## src/rtl/s444_phase_mon.sv

```systemverilog
// Two-road traffic-light phase monitor: tracks the lamp phase sequence, reports the dwell
// of each completed phase and latches sticky error flags.
module s444_phase_mon #(
  parameter int DW = 8
) (
  input  logic          CK,
  input  logic          RST,
  input  logic          CLR,
  input  logic [2:0]    LA,
  input  logic [2:0]    LB,
  output logic [2:0]    PHASE,
  output logic          DV,
  output logic [DW-1:0] DWELL,
  output logic          ERR_OH,
  output logic          ERR_CF,
  output logic          ERR_SQ
);

  typedef enum logic [2:0] {
    S_INIT = 3'd0,
    S_AG   = 3'd1,
    S_AY   = 3'd2,
    S_RA   = 3'd3,
    S_BG   = 3'd4,
    S_BY   = 3'd5,
    S_RB   = 3'd6
  } phase_t;

  localparam logic [2:0] LG = 3'b100;
  localparam logic [2:0] LY = 3'b010;
  localparam logic [2:0] LR = 3'b001;

  phase_t        state, state_n;
  logic [DW-1:0] cnt, cnt_n, cnt_inc;
  logic          dv_n;
  logic          new_oh, new_cf, new_sq;
  logic          one_hot, conflict;
  logic          is_ag, is_ay, is_bg, is_by, is_red;
  logic          hold, succ;
  phase_t        tgt;

  assign one_hot  = $onehot(LA) && $onehot(LB);
  assign conflict = (LA != LR) && (LB != LR);
  assign is_ag    = (LA == LG) && (LB == LR);
  assign is_ay    = (LA == LY) && (LB == LR);
  assign is_bg    = (LA == LR) && (LB == LG);
  assign is_by    = (LA == LR) && (LB == LY);
  assign is_red   = (LA == LR) && (LB == LR);
  assign cnt_inc  = (cnt == {DW{1'b1}}) ? cnt : cnt + DW'(1);

  // Hold/successor decode for the current phase; yellow phases have two legal exits.
  always_comb begin
    hold = 1'b0;
    succ = 1'b0;
    tgt  = S_INIT;
    case (state)
      S_AG: begin hold = is_ag;  succ = is_ay;           tgt = S_AY; end
      S_AY: begin hold = is_ay;  succ = is_red || is_bg; tgt = is_red ? S_RA : S_BG; end
      S_RA: begin hold = is_red; succ = is_bg;           tgt = S_BG; end
      S_BG: begin hold = is_bg;  succ = is_by;           tgt = S_BY; end
      S_BY: begin hold = is_by;  succ = is_red || is_ag; tgt = is_red ? S_RB : S_AG; end
      S_RB: begin hold = is_red; succ = is_ag;           tgt = S_AG; end
      default: ;
    endcase
  end

  always_comb begin
    state_n = state;
    cnt_n   = cnt;
    dv_n    = 1'b0;
    new_oh  = 1'b0;
    new_cf  = 1'b0;
    new_sq  = 1'b0;
    if (!one_hot) begin
      new_oh  = 1'b1;
      state_n = S_INIT;
      cnt_n   = '0;
    end else if (conflict) begin
      new_cf  = 1'b1;
      state_n = S_INIT;
      cnt_n   = '0;
    end else begin
      case (state)
        S_INIT: begin
          // One-hot without conflict here is always all-red or a green/yellow pattern.
          if (!is_red) begin
            cnt_n = DW'(1);
            if (is_ag)      state_n = S_AG;
            else if (is_ay) state_n = S_AY;
            else if (is_bg) state_n = S_BG;
            else            state_n = S_BY;
          end
        end
        S_AG, S_AY, S_RA, S_BG, S_BY, S_RB: begin
          if (hold) begin
            cnt_n = cnt_inc;
          end else if (succ) begin
            state_n = tgt;
            dv_n    = 1'b1;
            cnt_n   = DW'(1);
          end else begin
            new_sq  = 1'b1;
            state_n = S_INIT;
            cnt_n   = '0;
          end
        end
        default: begin
          state_n = S_INIT;
          cnt_n   = '0;
        end
      endcase
    end
  end

  always_ff @(posedge CK or posedge RST) begin
    if (RST) begin
      state  <= S_INIT;
      cnt    <= '0;
      DV     <= 1'b0;
      DWELL  <= '0;
      ERR_OH <= 1'b0;
      ERR_CF <= 1'b0;
      ERR_SQ <= 1'b0;
    end else begin
      state  <= state_n;
      cnt    <= cnt_n;
      DV     <= dv_n;
      if (dv_n) DWELL <= cnt;
      // CLR drops old flags but never masks an error seen in the same cycle.
      ERR_OH <= (ERR_OH && !CLR) || new_oh;
      ERR_CF <= (ERR_CF && !CLR) || new_cf;
      ERR_SQ <= (ERR_SQ && !CLR) || new_sq;
    end
  end

  assign PHASE = state;

endmodule

```

## config.mk

```make
export PLATFORM = ihp-sg13g2
export DESIGN_NAME = s444_phase_mon
export DESIGN_NICKNAME = d
export VERILOG_FILES = /design/src/rtl/s444_phase_mon.sv
export SDC_FILE = /design/constraint.sdc
export NUM_CORES = 1
export LEC_CHECK = 0
export BUFFER_PORTS_ARGS = -buffer_cell sg13g2_buf_2
export CAP_MARGIN = 5
export CORE_ASPECT_RATIO = 1.2
export CORE_MARGIN = 24
export CORE_UTILIZATION = 38
export DETAILED_ROUTE_END_ITERATION = 16
export HOLD_SLACK_MARGIN = 0.03
export REMOVE_ABC_BUFFERS = 1
export SLEW_MARGIN = 40
export SYNTH_ARGS = -nofsm -noshare
export SYNTH_HDL_FRONTEND = slang
export SYNTH_SLANG_ARGS = --single-unit
```

## constraint.sdc

```tcl
create_clock -name CK -period 1.5 [get_ports CK]
set_input_delay 0.225 -clock CK [delete_from_list [all_inputs] [get_ports CK]]
set_output_delay 0.225 -clock CK [all_outputs]
set_load 0.02 [all_outputs]
```

# Yosys cells after proc, flatten, opt, wreduce, memory -nomap -nowiden
# Index checks and enable logic that the tools add are counted.
classes:
  add_sub_neg: 5
  eq_ne: 20
  mux: 34
  reduce_logical: 21
op_table:
  columns: ["cell", "n"]
  rows:
  - ["$mux 8", 5]
  - ["$mux 3", 9]
  - ["$pmux 3 s6", 1]
  - ["$pmux 8 s2", 1]
  - ["$eq 3x3->1 const B", 5]
  - ["$mux 1", 15]
  - ["$eq 3x2->1 const B", 4]
  - ["$logic_and 1x1->1", 10]
  - ["$eq 3x1->1 const B", 3]
  - ["$add 8x1->8 const B", 1]
  - ["$eq 8x8->1 const B", 1]
  - ["$ne 4x4->1 const B", 2]
  - ["$ne 3x1->1 const B", 2]
  - ["$pmux 1 s6", 1]
  - ["$pmux 3 s2", 1]
  - ["$reduce_or 6->1", 1]
  - ["$logic_or 1x1->1", 5]
  - ["$ne 5x5->1 const B", 1]
  - ["$pmux 1 s5", 1]
  - ["$add 1x1->2", 2]
  - ["$add 2x1->2", 2]
  - ["$eq 2x1->1 const B", 2]
  - ["$reduce_and 2->1", 2]
  - ["$logic_not 3->1", 1]
  - ["2 further kinds", 2]
word_totals:
  wordCells: 87
  register_bits: 23
  out_inout_bits: 15
  input_bits: 9

# Longest topological paths before layout
# Gate-level depths: netlist of the first run.
logic_depth:
  word_depth: 10
  mapped_depth: 8
  mapped_depth_nobuf: 6

# Least setup slack after synthesis of the first run
# Ideal clock, no wire load.
synth_timing:
  kind: "flip-flop to flip-flop"
  startpoint: "register state[0], in the netlist PHASE[0]"
  endpoint: "register DWELL[0]"
  path_slack_ns: 0.281
  synth_period_minus_slack_ns: 1.219
  stages_incl_launch_ff: 7
  required_ns: 1.382
  setup_ns: 0.118
  arrival_time_ns: 1.101
  n_path_buf: 2
  cell_sequence: "dfrbpq_1 > buf_2 > mux2_1 > a221oi_1 > nand2_2 > buf_8 > mux2_1"
synth_between:
  elab_chain_len: 7
  word_cells_on_any_way: 15
  cone_classes: "eq/ne: 6; mux: 7; reduce/logical: 2"
synth_lines:
  columns: ["element", "line", "rtl"]
  rows:
  - ["start, declared", "33", "phase_t state, state_n;"]
  - ["start signal, assigned", "125", "state <= state_n;"]
  - ["$eq 3x3->1 (tied with other cells)", "56, 83", null]
  - ["$pmux 1 s6 / $reduce_or 2->1 (equally long branches)", null, null]
  - ["$mux 1 / $pmux 1 s5 (equally long branches)", "97, 56", null]
  - ["$mux 1", "95", "if (hold) begin"]
  - ["$mux 1 (*)", "83", "case (state)"]
  - ["$mux 1 (*)", "78", "end else if (conflict) begin"]
  - ["$mux 1 (*)", "74", "if (!one_hot) begin"]
  - ["named net dv_n", "35", "logic dv_n;"]
  - ["end signal, assigned", "128", "if (dv_n) DWELL <= cnt;"]
  - ["end, declared", "13", "output logic [DW-1:0] DWELL,"]
# Mark *: on every way through the listed nets, which the timed path passes. The rest lies on a longest branch.
# A chain may end at the register's enable or synchronous reset.

# Worst setup path after layout of the first run
layout_timing:
  startpoint: "register state[2], in the netlist PHASE[2]"
  endpoint: "register cnt[2]"
layout_between:
  elab_chain_len: 7
  word_cells_on_any_way: 17
  cone_classes: "eq/ne: 8; mux: 5; reduce/logical: 4"
layout_lines:
  columns: ["element", "line", "rtl"]
  rows:
  - ["$eq 3x2->1 / $eq 3x3->1 (equally long branches)", "56, 83", null]
  - ["$reduce_or 2->1 (no source line)", null, null]
  - ["$pmux 1 s5", "56", "case (state)"]
  - ["$mux 8", "95", null]
  - ["$pmux 8 s2", "83", null]
  - ["$mux 8", "78", null]
  - ["$mux 8", "74", null]
  - ["end signal, assigned", "126", "cnt <= cnt_n;"]
  - ["end, declared", "34", "logic [DW-1:0] cnt, cnt_n, cnt_inc;"]
# Several ways; a longest one is shown, not always the timed one.

==> results.txt, run 1 <==
----------------------------------------------------
[CTS]
  Cts repair resizes ... 0
  Root Buffer ... buf_4
  Maximum buffer depth of the clock tree ... 2
  Post-cts hold buffer count ... 0
  Setup Fix Bufs, Post-CTS ... 0
  Worst-Skew Late Latency ... 0.19 ns
  Number of sinks on the clock net ... 23
  Number of levels in the clock H-tree ... 2
  Clock transition at the register clock pins on the worst setup and hold paths after CTS ... 0.04 ns
  Clock tree from TritonCTS ... done
  Inserted Clock Buffers ... 5

[Hold path]
  Hold Path Depth ... 3
  End point of the worst hold path ... ERR_SQ
  Hold WC Path Type ... in2reg
  Launch instance of the worst min-delay path ... CLR

[Placed design]
  Minimum setup slack after placement ... 0.0624 ns
  Count of input and output buffers ... 23
  Global placement routability congestion ... 0.500
  Placed wire-length estimate ... 4.07 mm

[Worst setup path]
  Worst-path maximum fanout ... 8
  Startpoint of the worst-slack reg-to-reg timing path ... PHASE[2]
  Sum of buffers and inverters on the critical path ... 1
  Setup slack on the worst flop-to-flop path ... 0.16 ns
  Critical Path Sink Type ... register
  Kind of critical path ... reg2reg
  Family of cells with the greatest summed delay on the critical path ... simple AND/OR/NAND/NOR gates
  Worst Path Arrival ... 1.40 ns
  Slowest cell on the critical path ... dfrbpq_1
  Required @ worst endpoint ... 1.56 ns
  Cells on worst reg2reg path ... 7
  Cell breakdown of the critical path ... nand2b_1, nor4_2, buf_1, nor3_1, a21o_1, or4_1, o21ai_1
  Maximum single-stage delay on the critical path ... 0.28 ns
  Crit path launch type ... register
  RR Endpoint ... cnt[2]

[Floorplan]
  Number of tap instances ... 0
  Row cnt ... 23
  Effective utilization at floorplan ... 0.406
  Floorplan die width ... 125 µm
  Die area ... 17,600 µm²
  I/O pin total ... 24
  Area of the core ... 6720 µm²
  Overall die height ... 141 µm

[Layout]
  Count of fill cells added during filler insertion ... 419
  Area overhead of the layout relative to synthesis ... 13.0%
  Share of final-layout standard cells stronger than drive strength 1 ... 0.207
  Number of nets in the layout ... 227
  Antenna cell count ... 0

[Global route]
  Remaining Overflow, GRT ... 0
  Number of global-route vias before repair ... 1,368
  Wire length of the first global-routing pass ... 8.11 mm
  Largest net degree at the start of global routing ... 9
  Number of antenna violations at the first check in global routing ... 0
  Tot GR Track Use ... 0.0404

[Power]
  Highest ir drop seen on vdd ... 1.49 mV
  Lkg Pwr ... 0.239 µW
  Pwr Density ... 389 nW/µm²

[Detailed routing]
  Initial DRC count ... 127
  Wirelength, routed ... 4.94 mm
  Detailed-route vias per instance ... 6.26
  Antenna Nets Post-Route ... 0
  First-pass iteration count of the detailed router ... 4
  # DRC ... 0
  Routed vias ... 1,358
  Routed wire length per instance ... 22.8 µm

[Timing]
  Setup TNS Final ... 0 ns
  Final period util ... 0.890
  Fin. max-slew vios ... 0
  Slew margin rel. ... 0.888
  Worst setup slack after layout ... 0.165 ns
  Pins over their fanout limit ... 0
  Final-report hold violation count ... 0
  Highest attainable clock frequency ... 749 MHz
  Minimum period implied by the final worst setup slack ... 1.34 ns
  Setup violation total in the final timing report ... 0
  Unrepaired setup endpoints after global routing ... false
  Transition time of the tightest slew-check pin ... 0.281 ns
  Max Clock Skew ... 0.00435 ns

[Synth]
  Cells after Synth ... 174
  Yosys cell types ... 36
  Average footprint of a synthesized cell ... 15.7 µm²
  Post-Syn Area ... 2730 µm²
  Most area-hungry cell type in the Yosys netlist ... dfrbpq_1
  Top-area cell type share of the netlist area ... 0.413
  Synth Flop Type ... dfrbpq_1
  Synthesis Warnings ... 1
  Cells taking the most area after synthesis ... dfrbpq_1 (41%), mux2_1 (6.0%), a21oi_1 (5.0%)
  Part of the Yosys area used for sequential elements ... 0.413
  Seq cells post-synth ... 23

[Run]
  Max-cap viol count ... 0

[Run status]
  Outcome ... finished clean

----------------------------------------------------
[cell usage after synthesis (5+ instances only)]
master / number
dfrbpq_1: 23
a21oi_1: 15
o21ai_1: 14
nand2_1: 12
nand2b_1: 12
inv_1: 9
mux2_1: 9
nor2_1: 9
a21o_1: 6
and2_1: 6
nor2b_1: 6
nand3_1: 5
[state kept, by name, summed over array words and instances (netlist names)]
| signal | count |
|---|---|
| DV | 1 |
| DWELL | 8 |
| ERR_CF | 1 |
| ERR_OH | 1 |
| ERR_SQ | 1 |
| PHASE | 3 |
| cnt | 8 |
[layout make-up]
type | instances | area (µm²) | share of cell area
Sequential cell | 23 | 1130 | 0.366
Inverter | 9 | 49.0 | 0.0159
Multi-Input combinational cell | 136 | 1450 | 0.472
Timing Repair Buffer | 43 | 372 | 0.121
Clock buffer | 5 | 72.6 | 0.0236
Clock inverter | 1 | 5.44 | 0.00177
[worst max-delay path by stage]
stage                         from  slack, ns       end  cells after the start
final                     PHASE[2]       0.16    cnt[2]                      7
after global routing      PHASE[2]       0.02  PHASE[2]                      8
after CTS                 PHASE[2]       0.18    cnt[2]                      7
after detailed placement     LB[2]       0.06    cnt[2]                      7
after global placement       LB[2]       0.08    cnt[2]                      7
after floorplan           PHASE[2]       0.19  DWELL[0]                      5
[where the power goes]
group	internal (µW)	switching, µW
registers	834	5.53
clock network	125	123
logic	46.0	64.7
[through the flow]
step / hold slack [ns] / util / instance area (µm²) / total power, µW / std cells
final: 0.230 / 0.458 / 3080 / 1200 / 217
after global routing: 0.237 / 0.458 / 3080 / 1250 / 217
after detailed placement: 0.285 / 0.447 / 3000 / 961 / 211
after floorplan: 0.271 / - / 2630 / 918 / 168
after CTS: 0.225 / 0.458 / 3080 / 1210 / 217
after global placement: 0.284 / 0.447 / 3000 / 961 / 211
[cells by family after synthesis]
logic type,after synthesis,synth area share
multiplexers,9,0.0599
flip-flops,23,0.413
XOR/XNOR,2,0.0107
AO/OA/AOI/OAI,44,0.167
AND/OR/NAND/NOR,81,0.296
buffers and inverters,15,0.0533
[tightest hold or removal path, delay by kind of cell]
family / cells / cell delay, ns
simple gates: 1 / 0.07
buf+inv: 1 / 0.06
compound gates: 1 / 0.04
[metal layers]
metal   up-vias  wire length [µm]  share of wire  global-route usage
Metal1      724                 -              -                   -
Metal5        -                 0              0                   0
Metal2      599              2620           0.53               0.105
Metal4        0               181          0.037                   0
Metal3       35              2140           0.43              0.0618
[placed cells by master (no fill, tap or decap), types with 2 or more instances in the layout]
cell      Yosys  layout
a21o_1        6       6
a21oi_1      15      15
a221oi_1      4       4
a22oi_1       4       4
and2_1        6       6
buf_1         1      18
buf_2         2      24
buf_4         0       5
dfrbpq_1     23      23
inv_1         9      10
mux2_1        9       9
nand2_1      12      12
nand2_2       2       2
nand2b_1     12      12
nand3_1       5       5
nand4_1       4       4
nor2_1        9       9
nor2_2        2       2
nor2b_1       6       6
nor2b_2       2       2
nor3_1        3       3
nor4_1        2       2
nor4_2        3       3
o21ai_1      14      14
or2_1         3       3
or2_2         2       2
or4_1         2       2
Power figures use the tool's default switching activity.
==> run 2, diff against run 1 <==
--- a/config.mk
+++ b/config.mk
@@ -5,14 +5,15 @@
 export SDC_FILE = /design/constraint.sdc
 export NUM_CORES = 1
 export LEC_CHECK = 0
-export BUFFER_PORTS_ARGS = -buffer_cell sg13g2_buf_2
 export CAP_MARGIN = 5
 export CORE_ASPECT_RATIO = 1.2
 export CORE_MARGIN = 24
 export CORE_UTILIZATION = 38
 export DETAILED_ROUTE_END_ITERATION = 16
+export DONT_BUFFER_PORTS = 1
 export HOLD_SLACK_MARGIN = 0.03
 export REMOVE_ABC_BUFFERS = 1
+export SKIP_LAST_GASP = 1
 export SLEW_MARGIN = 40
 export SYNTH_ARGS = -nofsm -noshare
 export SYNTH_HDL_FRONTEND = slang
==> results.txt, run 2 (same netlist as run 1, synthesis figures left out) <==
----------------------------------------------------
[Layout]
  Number of nets in the layout ... 197
  Count of fill cells added during filler insertion ... 419
  Antenna cell count ... 0
  Total area of multi-input combinational cells ... 1450 µm²
  Highest-count cells in the layout ignoring fill and taps ... dfrbpq_1 (23), a21oi_1 (15), o21ai_1 (14)
  Register cell area after layout ... 1130 µm²
  Most frequent standard cell in the layout excluding fill and tap cells ... dfrbpq_1
  Area overhead of the layout relative to synthesis ... 3.06%
  Share of final-layout standard cells stronger than drive strength 1 ... 0.128

[Timing]
  Hold Slack ... 0.160 ns
  Pins over their fanout limit ... 0
  Max Clock Skew ... 0.00819 ns
  Highest attainable clock frequency ... 708 MHz
  Final-report hold violation count ... 0
  Slew margin rel. ... 0.893
  Transition time of the tightest slew-check pin ... 0.269 ns
  Setup TNS Final ... 0 ns
  Minimum period implied by the final worst setup slack ... 1.41 ns
  Fin. max-slew vios ... 0
  Final period util ... 0.941
  Unrepaired setup endpoints after global routing ... false
  Setup violation total in the final timing report ... 0

[Global route]
  Number of antenna violations at the first check in global routing ... 0
  Largest net degree at the start of global routing ... 10
  Tot GR Track Use ... 0.0396
  Wire length of the first global-routing pass ... 7.82 mm
  Remaining Overflow, GRT ... 0
  Number of global-route vias before repair ... 1,232

[Power]
  Fraction of power consumed by the clock network ... 0.214
  Highest ir drop seen on vdd ... 4.57 mV
  Internal power ... 995 µW
  NetSw ... 188 µW
  Lkg Pwr ... 0.254 µW
  Sequential power share ... 0.713
  Switching Share ... 0.159
  Pwr Density ... 422 nW/µm²
  Comb power frac ... 0.073

[Placed design]
  Count of input and output buffers ... 0
  Placed wire-length estimate ... 4.14 mm
  Global placement routability congestion ... 0.492

[Floorplan]
  Effective utilization at floorplan ... 0.406
  Number of tap instances ... 0
  I/O pin total ... 24
  Row cnt ... 23
  Overall die height ... 141 µm
  Floorplan die width ... 125 µm
  Die area ... 17,600 µm²
  Area of the core ... 6720 µm²

[CTS]
  Maximum buffer depth of the clock tree ... 2
  Setup Fix Bufs, Post-CTS ... 0
  Worst-Skew Late Latency ... 0.19 ns
  Number of levels in the clock H-tree ... 2
  Root Buffer ... buf_4
  Number of sinks on the clock net ... 23
  Post-cts hold buffer count ... 0
  Inserted Clock Buffers ... 5
  Clock tree from TritonCTS ... done
  Cts repair resizes ... 0
  Clock transition at the register clock pins on the worst setup and hold paths after CTS ... 0.05 ns

[Worst setup path]
  Setup slack on the worst flop-to-flop path ... 0.09 ns
  Crit path launch type ... register
  Critical Path Sink Type ... register
  Cells on worst reg2reg path ... 7
  Worst-path maximum fanout ... 8
  Worst Path Arrival ... 1.47 ns
  Kind of critical path ... reg2reg
  Required @ worst endpoint ... 1.56 ns

[Detailed routing]
  Routed wire length per instance ... 27.2 µm
  Initial DRC count ... 69
  Antenna Nets Post-Route ... 0
  Detailed-route vias per instance ... 7.06
  Routed vias ... 1,321
  Wirelength, routed ... 5.09 mm
  First-pass iteration count of the detailed router ... 4
  # DRC ... 0

[Run status]
  Outcome ... finished clean

[Hold path]
  Hold Path Depth ... 2
  Hold WC Path Type ... in2reg

[Run]
  Max-cap viol count ... 0

----------------------------------------------------
-- run 2: critical path, cell delays in order (launching register included) --
cell      delay, ns
dfrbpq_1       0.24
buf_2          0.18
inv_1          0.09
nor2_1         0.14
a221oi_1       0.15
a21o_1         0.21
or4_1          0.22
o21ai_1        0.04
-- run 2: layout make-up --
class,count,share of cell area
clock buffers,5,0.0258
inverters,9,0.0174
flip-flops and latches,23,0.401
multi-input cells,136,0.517
repair buffers,13,0.0362
clock inverters,1,0.00194
-- run 2: power groups by stage --
stage / clock network (µW) / logic, µW / registers [µW]
finish: 253 / 86.9 / 844
global route: 288 / 95.5 / 844
CTS: 265 / 86.5 / 844
detailed placement: 0 / 86.3 / 855
global placement: 0 / 84.2 / 855
floorplan: 0 / 63.7 / 854
-- run 2: metrics by stage --
| step | util | std cells | area, µm² | setup slack [ns] | total power [µW] |
|---|---|---|---|---|---|
| finish | 0.418 | 187 | 2810 | 0.0881 | 1180 |
| CTS | 0.418 | 187 | 2810 | 0.0898 | 1190 |
| global route | 0.418 | 187 | 2810 | 0.0104 | 1230 |
| detailed placement | 0.406 | 181 | 2730 | 0.109 | 941 |
| floorplan | - | 168 | 2630 | 0.190 | 918 |
| global placement | 0.406 | 181 | 2730 | 0.144 | 939 |
-- run 2: path summary, 6_finish.rpt --
| check | end | start |
|---|---|---|
| worst max-delay path | cnt[2] | PHASE[2] |
| worst min-delay path | ERR_SQ | CLR |
| worst max register to register | cnt[2] | PHASE[2] |
| worst min register to register | cnt[3] | cnt[3] |
| max in group asynchronous | cnt[3] | RST |
| min in group asynchronous | ERR_SQ | RST |
-- run 2: layer usage --
metal / wire length, µm / vias up / global-route usage
Metal1: - / 666 / -
Metal2: 2680 / 619 / 0.101
Metal3: 2230 / 36 / 0.0616
Metal4: 180 / 0 / 0.000265
Metal5: 0 / - / 0
